`src/rtl/card_pick_ctrl.sv`:
```
// card_pick_ctrl: turns debounced button presses into a one-hot card cursor and
// single-cycle deal strobes for the two handout stages. Turns alternate between
// the players, and the cursor skips any card that either player already holds.
//
// Ports:
//   clk, reset                   clock; asynchronous active-high reset
//   start                        level; a rising edge begins dealing
//   btn_left/right/confirm       levels; rising edges move the cursor down/up or deal
//   p1_card, p2_card             taken-card masks read back from the handout stages
//   cardselect                   registered one-hot of the cursor, or 0
//   handout_p1/p2_pulse          registered one-cycle deal strobes
//   cursor                       current card index, 0..NCARD-1
//   turn                         0 = player 1, 1 = player 2
//   done                         high once every card is taken
module card_pick_ctrl #(
    parameter int unsigned NCARD = 9,
    parameter int unsigned CW    = 4
) (
    input  logic             clk,
    input  logic             reset,
    input  logic             start,
    input  logic             btn_left,
    input  logic             btn_right,
    input  logic             btn_confirm,
    input  logic [NCARD-1:0] p1_card,
    input  logic [NCARD-1:0] p2_card,
    output logic [NCARD-1:0] cardselect,
    output logic             handout_p1_pulse,
    output logic             handout_p2_pulse,
    output logic [CW-1:0]    cursor,
    output logic             turn,
    output logic             done
);

    typedef enum logic [2:0] {
        StIdle, StSeek, StSelect, StIssue, StHold, StSettle, StDone
    } state_e;

    localparam logic [CW-1:0] LastIdx = CW'(NCARD - 1);

    state_e           state_q, state_d;
    logic [CW-1:0]    cursor_q, cursor_d;
    logic             turn_q, turn_d;
    logic             dir_q, dir_d;  // 1 = up
    logic [NCARD-1:0] cs_q, cs_d;
    logic             p1p_q, p1p_d;
    logic             p2p_q, p2p_d;
    logic             done_q, done_d;
    // Input history {start, left, right, confirm}
    logic [3:0]       prev_q, prev_d;

    logic [NCARD-1:0] used;
    logic             all_taken;
    logic             start_evt, left_evt, right_evt, confirm_evt;

    function automatic logic [CW-1:0] cur_inc(input logic [CW-1:0] c);
        return (c == LastIdx) ? '0 : c + 1'b1;
    endfunction

    function automatic logic [CW-1:0] cur_dec(input logic [CW-1:0] c);
        return (c == '0) ? LastIdx : c - 1'b1;
    endfunction

    function automatic logic [NCARD-1:0] one_hot(input logic [CW-1:0] c);
        return {{(NCARD-1){1'b0}}, 1'b1} << c;
    endfunction

    assign used      = p1_card | p2_card;
    assign all_taken = &used;

    assign start_evt   = start       & ~prev_q[3];
    assign left_evt    = btn_left    & ~prev_q[2];
    assign right_evt   = btn_right   & ~prev_q[1];
    assign confirm_evt = btn_confirm & ~prev_q[0];

    always_comb begin
        state_d  = state_q;
        cursor_d = cursor_q;
        turn_d   = turn_q;
        dir_d    = dir_q;
        cs_d     = cs_q;
        p1p_d    = 1'b0;
        p2p_d    = 1'b0;
        done_d   = done_q;
        prev_d   = {start, btn_left, btn_right, btn_confirm};

        // Events not consumed by the current state are simply dropped.
        unique case (state_q)
            StIdle: begin
                cs_d = '0;
                if (start_evt) begin
                    state_d = StSeek;
                    dir_d   = 1'b1;
                end
            end
            StSeek: begin
                cs_d = '0;
                if (all_taken) begin
                    state_d = StDone;
                    done_d  = 1'b1;
                end else if (used[cursor_q]) begin
                    cursor_d = dir_q ? cur_inc(cursor_q) : cur_dec(cursor_q);
                end else begin
                    state_d = StSelect;
                    // Loaded on entry so cardselect is valid in the first SELECT cycle.
                    cs_d    = one_hot(cursor_q);
                end
            end
            StSelect: begin
                if (confirm_evt) begin
                    state_d = StIssue;
                end else if (right_evt) begin
                    cursor_d = cur_inc(cursor_q);
                    dir_d    = 1'b1;
                    cs_d     = '0;
                    state_d  = StSeek;
                end else if (left_evt) begin
                    cursor_d = cur_dec(cursor_q);
                    dir_d    = 1'b0;
                    cs_d     = '0;
                    state_d  = StSeek;
                end
            end
            StIssue: begin
                // The mask may have changed since the confirm; never deal a taken card.
                if (used[cursor_q]) begin
                    state_d = StSeek;
                    dir_d   = 1'b1;
                    cs_d    = '0;
                end else begin
                    p1p_d   = ~turn_q;
                    p2p_d   = turn_q;
                    state_d = StHold;
                end
            end
            StHold: begin
                state_d = StSettle;
            end
            StSettle: begin
                cs_d    = '0;
                turn_d  = ~turn_q;
                dir_d   = 1'b1;
                state_d = StSeek;
            end
            StDone: begin
                cs_d   = '0;
                done_d = 1'b1;
            end
            default: begin
                state_d = StIdle;
            end
        endcase
    end

    always_ff @(posedge clk or posedge reset) begin
        if (reset) begin
            state_q  <= StIdle;
            cursor_q <= '0;
            turn_q   <= 1'b0;
            dir_q    <= 1'b1;
            cs_q     <= '0;
            p1p_q    <= 1'b0;
            p2p_q    <= 1'b0;
            done_q   <= 1'b0;
            // All ones so levels held through reset do not register as edges.
            prev_q   <= '1;
        end else begin
            state_q  <= state_d;
            cursor_q <= cursor_d;
            turn_q   <= turn_d;
            dir_q    <= dir_d;
            cs_q     <= cs_d;
            p1p_q    <= p1p_d;
            p2p_q    <= p2p_d;
            done_q   <= done_d;
            prev_q   <= prev_d;
        end
    end

    assign cardselect       = cs_q;
    assign handout_p1_pulse = p1p_q;
    assign handout_p2_pulse = p2p_q;
    assign cursor           = cursor_q;
    assign turn             = turn_q;
    assign done             = done_q;

endmodule
```
`config.mk`:
```
export PLATFORM = ihp-sg13g2
export DESIGN_NAME = card_pick_ctrl
export DESIGN_NICKNAME = d
export VERILOG_FILES = /design/src/rtl/card_pick_ctrl.sv
export SDC_FILE = /design/constraint.sdc
export NUM_CORES = 1
export LEC_CHECK = 0
export ABC_CLOCK_PERIOD_IN_PS = 3600
export BUFFER_PORTS_ARGS = -buffer_cell sg13g2_buf_2
export CORE_MARGIN = 20
export CORE_UTILIZATION = 57
export CTS_CLUSTER_SIZE = 4
export DETAILED_ROUTE_END_ITERATION = 6
export GPL_TIMING_DRIVEN = 1
export MAX_ROUTING_LAYER = Metal4
export PLACE_DENSITY_LB_ADDON = 0.12
export SYNTH_ARGS = -nofsm -noshare
export SYNTH_HDL_FRONTEND = slang
export SYNTH_SLANG_ARGS = --single-unit
```
`constraint.sdc`:
```
create_clock -name clk -period 3.6 [get_ports clk]
set_clock_uncertainty 0.15 [all_clocks]
set_input_delay 0.18 -clock clk [delete_from_list [all_inputs] [get_ports clk]]
set_output_delay 0.18 -clock clk [all_outputs]
set_load 0.02 [all_outputs]
```
==> results.json, run 1 <==
{
  "status": "completed",
  "use_metal3_pct": 11.9,
  "cts_max_path_buffers": 2,
  "num_tap_cells": 0,
  "worstPathRequired_ps": 3540,
  "layout.nets": 244,
  "metal2_usage_pct": 16.3,
  "die_y_um": 107,
  "rows": 17,
  "drv_slew": 0,
  "postCtsSetupBuffers": 0,
  "cts_resized": 0,
  "syn_area_um2": 2570,
  "p_leak_nw": 94.6,
  "irDropWorstVdd_v": 0.00180,
  "h-tree-depth": 2,
  "hold_viol_final": 0,
  "drc": 0,
  "antenna_found_initial": 0,
  "cellPowerDensity_nw_per_um2": 156,
  "hold_ws_ps": 138,
  "grt_pass1_vias": 1374,
  "avgSynthCellArea_um2": 15.5,
  "dr_total_vias": 1334,
  "fill_cells": 206,
  "yosysSeqAreaShare_pct": 47.7,
  "dp_hpwl_um": 4200,
  "initial_core_util_pct": 59.9,
  "grt_first_pass_wirelength_um": 8410,
  "holdBufCountCts": 4,
  "gr-max-usage-layer": "Metal2",
  "final_core_util_pct": 71.1,
  "synth_area_leaders": "dfrbpq_1, o21ai_1, nand2_1, or2_1, and2_1",
  "finalCriticalPeriod_ps": 2000,
  "crit_path_max_fanout": 8,
  "wl_per_cell_um": 24.0,
  "viasPerCell": 6.04,
  "cp_top_family": "compound AO/OA/AOI/OAI gates",
  "metal4_usage_pct": 0,
  "fp.dieW_um": 107,
  "cts_buffers": 5,
  "design.die.area_um2": 11500,
  "clk_latency_ps": 210,
  "grtUsageTotal_pct": 9.64,
  "worstPathCellList": "buf_1 -> mux4_1 -> a221oi_1 -> a221oi_1 -> and2_1 -> o21ai_1",
  "first_iter_violations": 92,
  "antenna_cells": 0,
  "path_common_cell": "a221oi_1",
  "yosysTopAreaCellShare_pct": 47.7,
  "wirelength_um": 5320,
  "critPathCaptureType": "flip-flop",
  "ant_nets": 0,
  "ios": 41,
  "path_class": "flip-flop to flip-flop",
  "synth-main-ff-cell": "dfrbpq_1",
  "synthCells": 166,
  "grt_overflow": 0,
  "critical_path.max_stage_delay_ps": 400,
  "yosysWarnings": 1,
  "area_growth_syn_to_layout_pct": 18.6,
  "synth_cell_types": 26,
  "cts_tree": "built",
  "clk_pin_slew_ps": 90,
  "place_congestion": 0.741,
  "rsz0062_at_grt": "no",
  "cts_root_buf": "buf_2",
  "synth_fp_nets": 190,
  "setup_viol": 0,
  "cp.arrival_ps": 1940,
  "synth.ff_latch_count": 25,
  "port_buffers": 40,
  "min_path_type": "flip-flop to flip-flop",
  "drv_fanout": 0,
  "fmax_ghz": 0.499,
  "yosys.area.top_type": "dfrbpq_1",
  "dr.pass1.iters": 4,
  "tns_ps": 0,
  "cap_violations": 0,
  "worstPathBufferInverterCount": 1,
  "relSlewSlack_pct": 79.6,
  "crit_path_top_delay_cell": "a221oi_1",
  "layout-drive-gt1-share_pct": 20.8,
  "finalPower_w": 0.000476,
  "grt_max_degree": 9,
  "tightest_slew_ps": 512,
  "timing.final.crit_share_pct": 55.7,
  "yosys-top-cells-count": "dfrbpq_1, nand2_1, o21ai_1",
  "yosysMostFrequentCell": "dfrbpq_1",
  "clock_sinks": 25,
  "cp-start-kind": "flip-flop",
  "core_area_um2": 4290
}
report_power, final:
| part | total, W | switching [W] | internal [W] |
|---|---|---|---|
| sequential | 0.000364 | 0.000000367 | 0.000364 |
| clock | 0.0000885 | 0.0000580 | 0.0000304 |
| combinational | 0.0000234 | 0.0000105 | 0.0000129 |
state kept, by name, summed over array words and instances (netlist names):
| signal | count |
|---|---|
| cardselect | 9 |
| cursor | 4 |
| prev_q | 4 |
| state_q | 3 |
| dir_q | 1 |
| done | 1 |
| handout_p1_pulse | 1 |
| handout_p2_pulse | 1 |
| turn | 1 |
logic make-up after synthesis:
group / share of synthesized area (%)
AND/OR/NAND/NOR: 28.1
AO/OA/AOI/OAI: 12.1
flip-flops: 47.7
XOR/XNOR: 1.13
multiplexers: 5.16
buffers and inverters: 5.86
layout by cell type, fill, tap and decap left out, types with 4 or more instances in the layout:
| cell type | instances |
|---|---|
| dlygate4sd3_1 | 4 |
| inv_1 | 15 |
| buf_2 | 45 |
| nor2b_1 | 4 |
| buf_1 | 10 |
| or2_1 | 11 |
| nand4_1 | 5 |
| dfrbpq_1 | 25 |
| a21oi_1 | 4 |
| and2_1 | 9 |
| nand2_1 | 22 |
| o21ai_1 | 19 |
| nand3_1 | 9 |
| nor3_1 | 6 |
| nor2_1 | 8 |
| nand2b_1 | 8 |
stage by stage:
stage / worst slack [ps] / std cells / cell area, um^2
floorplan: 2010 / 166 / 2570
global placement: 1790 / 209 / 2920
detailed placement: 1670 / 209 / 2920
CTS: 1640 / 221 / 3050
global route: 1440 / 221 / 3050
finish: 1600 / 221 / 3050
metal layers:
layer	part of all wire (%)	wire length [um]	up-vias
Metal2	48	2570	608
Metal1	-	-	696
Metal4	2.8	147	0
Metal3	49	2590	30
Metal5	0	0	-
cell type report:
type | count | area [um^2] | area share [%]
clock inverters | 3 | 16.3 | 0.536
inverters | 12 | 65.3 | 2.14
multi-input cells | 122 | 1190 | 39.2
repair buffers | 54 | 501 | 16.4
flip-flops and latches | 25 | 1220 | 40.2
clock buffers | 5 | 45.4 | 1.49
final timing paths:
check	from	endpoint	slack, ps	cells past startpoint
setup / recovery	cursor[1]	cursor[3]	1600	6
hold / removal	turn	handout_p1_pulse	140	1
setup reg to reg	cursor[1]	cursor[3]	1600	6
hold reg to reg	turn	handout_p1_pulse	140	1
max in group asynchronous	reset	cardselect[2]	2830	3
min in group asynchronous	reset	cardselect[4]	150	2
No activity file was read; power rests on OpenSTA's default activity.
==> run 2: changes to the inputs <==
- ABC_AREA: not set -> 1
- ABC_CLOCK_PERIOD_IN_PS: 3600 -> 2000
- CORE_UTILIZATION: 57 -> 53
- clock period: 3.6 -> 2 ns (I/O delays scaled with it)
==> results.json, run 2 <==
{
  "irDropWorstVdd_v": 0.00704,
  "dp_slack_ps": 434,
  "area_growth_syn_to_layout_pct": 20.5,
  "yosys-top-cells-count": "nand2_1, nor2_1, dfrbpq_1",
  "min_path_type": "input pin to async pin",
  "yosysWarnings": 1,
  "die_y_um": 110,
  "ios": 41,
  "yosys.area.top_type": "dfrbpq_1",
  "layout-drive-gt1-share_pct": 24.2,
  "synth_cell_types": 22,
  "core_area_um2": 4470,
  "relSlewSlack_pct": 89.5,
  "place_congestion": 0.756,
  "final_common_cell": "nand2_1",
  "dr_wl_metal3_um": 2610,
  "swShare_pct": 35.9,
  "fmax_ghz": 0.622,
  "grt_first_pass_wirelength_um": 8340,
  "highest_layer": "Metal4",
  "drv_slew": 0,
  "h-tree-depth": 2,
  "wirelength_um": 5230,
  "synth.ff_latch_count": 25,
  "antenna_found_initial": 0,
  "yosysSeqAreaShare_pct": 47.1,
  "dr_total_vias": 1437,
  "p_leak_nw": 103,
  "timing.final.crit_share_pct": 80.3,
  "synth_area_leaders": "dfrbpq_1, nand2_1, nor2_1, nand3_1, inv_1",
  "design.die.area_um2": 12100,
  "wl_metal4_um": 162,
  "grt_max_degree": 9,
  "crit_path_max_fanout": 8,
  "cp-start-kind": "flip-flop",
  "combinationalPowerShare_pct": 39.6,
  "cts_max_path_buffers": 2,
  "cts_tree": "built",
  "avgSynthCellArea_um2": 13.5,
  "drv_fanout": 0,
  "critical_path.max_stage_delay_ps": 290,
  "cts_root_buf": "buf_4",
  "synth_fp_nets": 217,
  "path_class": "flip-flop to flip-flop",
  "cap_violations": 0,
  "grtUsageTotal_pct": 8.60,
  "rows": 17,
  "yosysMostFrequentCell": "nand2_1",
  "synthCells": 193,
  "clk_pin_slew_ps": 50,
  "pwr-share-seq_pct": 49.2,
  "worstPathBufferInverterCount": 2,
  "final_cell_mix": "nand2_1, buf_2, nor2_1, dfrbpq_1, inv_1",
  "layout.nets": 271,
  "largest_reg_flops": 9,
  "cp_top_family": "simple AND/OR/NAND/NOR gates",
  "cellPowerDensity_nw_per_um2": 596,
  "critPathCaptureType": "flip-flop",
  "drc": 0,
  "pwr-share-clk_pct": 11.2,
  "yosysTopAreaCellShare_pct": 47.1,
  "dpl_cell_area_um2": 2980,
  "status": "completed",
  "synth-main-ff-cell": "dfrbpq_1",
  "ant_nets": 0,
  "crit_path_top_delay_cell": "dfrbpq_1",
  "port_buffers": 40,
  "dr.pass1.iters": 4,
  "setup_viol": 0,
  "finalCriticalPeriod_ps": 1610,
  "grt_overflow": 0,
  "internal_power_w": 0.00120,
  "viasPerCell": 5.79,
  "wl_per_cell_um": 21.1,
  "switchingPower_w": 0.000670,
  "clk_latency_ps": 200,
  "grt_pass1_vias": 1462,
  "syn_area_um2": 2600,
  "first_iter_violations": 53,
  "fp.dieW_um": 110,
  "initial_core_util_pct": 58.1,
  "fin_ws_ps": 393,
  "cts_buffers": 5,
  "hold_viol_final": 0,
  "num_tap_cells": 0,
  "cp.arrival_ps": 1530,
  "tightest_slew_ps": 263,
  "tns_ps": 0,
  "antenna_cells": 0,
  "dp_hpwl_um": 4200,
  "postLayoutCellArea_um2": 3130,
  "worstPathRequired_ps": 1930,
  "fill_cells": 214,
  "rsz0062_at_grt": "no",
  "worstPathCellList": "inv_2 -> nand2_2 -> nor2_1 -> nor2_1 -> nand3_1 -> nand2_1 -> nand3_1 -> nand3_1 -> buf_1 -> nand2_1 -> nand2_1",
  "wirelength_metal2_um": 2460,
  "clock_sinks": 25
}
[run 2: cell count changes in the layout (fill, tap and decap cells not counted), sizes merged, moves of 6 or more]
| cell | change |
|---|---|
| buf | -6 |
| inv | +12 |
| nand2 | +24 |
| nand3 | +6 |
| o21ai | -14 |
| nor2 | +32 |
| and2 | -9 |
| or2 | -11 |
[run 2: final cells by class]
type	count	area [um^2]	area share [%]
clock buffers	5	72.6	2.32
clock inverters	3	16.3	0.522
inverters	24	143	4.58
multi-input cells	143	1220	38.8
flip-flops and latches	25	1220	39.1
repair buffers	48	457	14.6
[run 2: power groups by stage]
stage,registers [W],clock network (W),logic [W]
finish,0.000918,0.000209,0.000739
global route,0.000930,0.000238,0.000818
detailed placement,0.000927,0,0.000721
global placement,0.000923,0,0.000702
floorplan,0.000952,0,0.000504
CTS,0.000918,0.000215,0.000733
[run 2: kinds of logic (layout without fill, tap and decap cells)]
kind of cell,count (synthesis),after routing,synth area share [%]
simple gates,126,126,39.9
xor+xnor,2,2,1.12
buf+inv,25,80,6.08
compound gates,15,15,5.80
flops,25,25,47.1
[run 2: path summary, 6_finish.rpt]
path                                    start             to  slack, ps  cells past startpoint
min in group clk                cardselect[4]  cardselect[4]        140                      2
worst min-delay path                    reset      cursor[2]        100                      2
worst max register to register      cursor[1]  cardselect[7]        390                     11
worst max-delay path                cursor[1]  cardselect[7]        390                     11
max in group asynchronous               reset           done       1300                      3
worst min register to register  cardselect[4]  cardselect[4]        140                      2
[run 2: repair_timing]
item | CTS | global route
resized for setup | 0 | 0
hold buffers | 4 | 0
hold endpoints to repair | 4 | 0
setup buffers | 0 | 0
[run 2: stage by stage]
| stage | util (%) | power, W | hold slack (ps) | cells |
|---|---|---|---|---|
| finish | 70.0 | 0.00187 | 96.7 | 248 |
| floorplan | - | 0.00146 | 0.838 | 193 |
| global route | 70.0 | 0.00199 | 107 | 248 |
| global placement | 66.5 | 0.00162 | 66.9 | 236 |
| CTS | 70.0 | 0.00187 | 94.4 | 248 |
| detailed placement | 66.5 | 0.00165 | 71.2 | 236 |
[run 2: layer usage]
layer   vias to the layer above  global-route usage, %
Metal1                      750                      -
Metal2                      649                   14.3
Metal3                       38                   10.8
Metal4                        0                      0
Metal5                        -                      -
==> run 3: changes to the inputs <==
- ABC_CLOCK_PERIOD_IN_PS: 2000 -> 1340
- CORE_UTILIZATION: 53 -> 48
- clock period: 2 -> 1.34 ns (I/O delays scaled with it)
==> results.json, run 3 (synthesis gave the netlist of run 2 again) <==
{
  "worstPathRequired_ps": 1260,
  "cts_root_buf": "buf_4",
  "largest_reg_flops": 9,
  "ant_nets": 0,
  "crit_path_max_fanout": 5,
  "wl_metal4_um": 149,
  "status": "completed",
  "num_tap_cells": 0,
  "critical_path.max_stage_delay_ps": 240,
  "clock_sinks": 25,
  "grtUsageTotal_pct": 7.97,
  "wl_per_cell_um": 20.3,
  "critPathCaptureType": "flip-flop",
  "min_path_type": "input pin to async pin",
  "finalCriticalPeriod_ps": 1320,
  "tightest_slew_ps": 235,
  "cp.arrival_ps": 1250,
  "place_congestion": 0.694,
  "core_area_um2": 4960,
  "cts_tree": "built",
  "h-tree-depth": 2,
  "stdcell_count": 282,
  "dpl_cell_area_um2": 3120,
  "grt_max_degree": 9,
  "first_iter_violations": 76,
  "area_growth_syn_to_layout_pct": 34.6,
  "clk_latency_ps": 190,
  "drv_fanout": 0,
  "ios": 41,
  "path_class": "flip-flop to flip-flop",
  "cap_violations": 0,
  "setup_viol": 0,
  "dr_total_vias": 1487,
  "highest_layer": "Metal4",
  "wirelength_um": 5740,
  "dp_hpwl_um": 4390,
  "fin_ws_ps": 15.1,
  "irDropWorstVdd_v": 0.00938,
  "viasPerCell": 5.27,
  "fmax_ghz": 0.755,
  "grt_overflow": 0,
  "dp_slack_ps": -39.4,
  "final_cell_mix": "buf_2, nand2_1, buf_1, nor2_1, dfrbpq_1",
  "tns_ps": 0,
  "dp_cells": 253,
  "worstPathCellList": "inv_4 -> nand2_2 -> nor2_1 -> nor2_2 -> nand2_1 -> a21oi_2 -> nand3_1 -> buf_2 -> nor3_2 -> nand2b_1",
  "r2r_setup_slack_ps": 20,
  "cts_max_path_buffers": 2,
  "grt_first_pass_wirelength_um": 8210,
  "final_common_cell": "buf_2",
  "rsz0062_at_grt": "yes",
  "layout-drive-gt1-share_pct": 31.2,
  "hold_viol_final": 0,
  "crit_path_top_delay_cell": "dfrbpq_2",
  "layout.nets": 305,
  "antenna_found_initial": 0,
  "relSlewSlack_pct": 90.6,
  "timing.final.crit_share_pct": 98.9,
  "initial_core_util_pct": 52.3,
  "die_y_um": 114,
  "fp.dieW_um": 114,
  "dr.pass1.iters": 4,
  "grt_pass1_vias": 1430,
  "fill_cells": 238,
  "clk_pin_slew_ps": 50,
  "cellPowerDensity_nw_per_um2": 904,
  "wirelength_metal2_um": 2880,
  "final_core_util_pct": 70.5,
  "cp-start-kind": "flip-flop",
  "design.die.area_um2": 12900,
  "p_leak_nw": 116,
  "drv_slew": 0,
  "port_buffers": 40,
  "rows": 18,
  "cts_buffers": 5,
  "dr_wl_metal3_um": 2710,
  "antenna_cells": 0,
  "drc": 0,
  "postLayoutCellArea_um2": 3500
}
run 3: changes by cell type in the layout (fill, tap and decap cells not counted), sizes merged:
cell	before	now
buf	49	83
run 3: per-stage QoR:
step,power (W),hold WS [ps]
floorplan,0.00217,-32.2
global placement,0.00257,33.2
detailed placement,0.00261,36.0
CTS,0.00292,35.2
global route,0.00336,52.2
finish,0.00316,42.5
run 3: timing repair:
item / 4_1_cts / 5_1_grt
pin swaps: 0 / 11
gates resized for setup: 2 / 26
endpoints found under the setup margin: 8 / 16
setup buffers: 0 / 17
hold endpoints to repair: 4 / 0
hold buffers: 4 / 0
run 3: worst paths after layout:
path / from / to / depth (start not counted)
max: cursor[1] / cardselect[5] / 10
min: reset / handout_p1_pulse / 2
max reg2reg: cursor[1] / cardselect[5] / 10
min reg2reg: cardselect[0] / cardselect[0] / 2
max in group asynchronous: reset / cursor[3] / 3
min in group clk: cardselect[0] / cardselect[0] / 2
run 3: cell type report:
cell class | instances | area [um^2] | area share (%)
Multi-Input combinational cell | 143 | 1290 | 36.9
Sequential cell | 25 | 1230 | 35.2
Timing Repair Buffer | 82 | 731 | 20.9
Inverter | 24 | 154 | 4.41
Clock buffer | 5 | 72.6 | 2.07
Clock inverter | 3 | 16.3 | 0.467
run 3: critical path: cells and delay by family, from the launching register on:
kind                   cells  cell delay (ps)
AOI/OAI and AO/OA          1               90
buffers and inverters      2              180
DFF                        1              240
and+or+nand+nor            7              560
run 3: metal layers:
layer	vias to the layer above	global-route usage [%]
Metal5	-	-
Metal4	0	0
Metal3	36	10.2
Metal2	638	13.0
Metal1	813	-
run 3: power breakdown:
| part | switching, W | internal (W) | total (W) |
|---|---|---|---|
| clock | 0.000157 | 0.000145 | 0.000302 |
| combinational | 0.000878 | 0.000620 | 0.00150 |
| sequential | 0.000110 | 0.00125 | 0.00136 |
| total | 0.00114 | 0.00202 | 0.00316 |
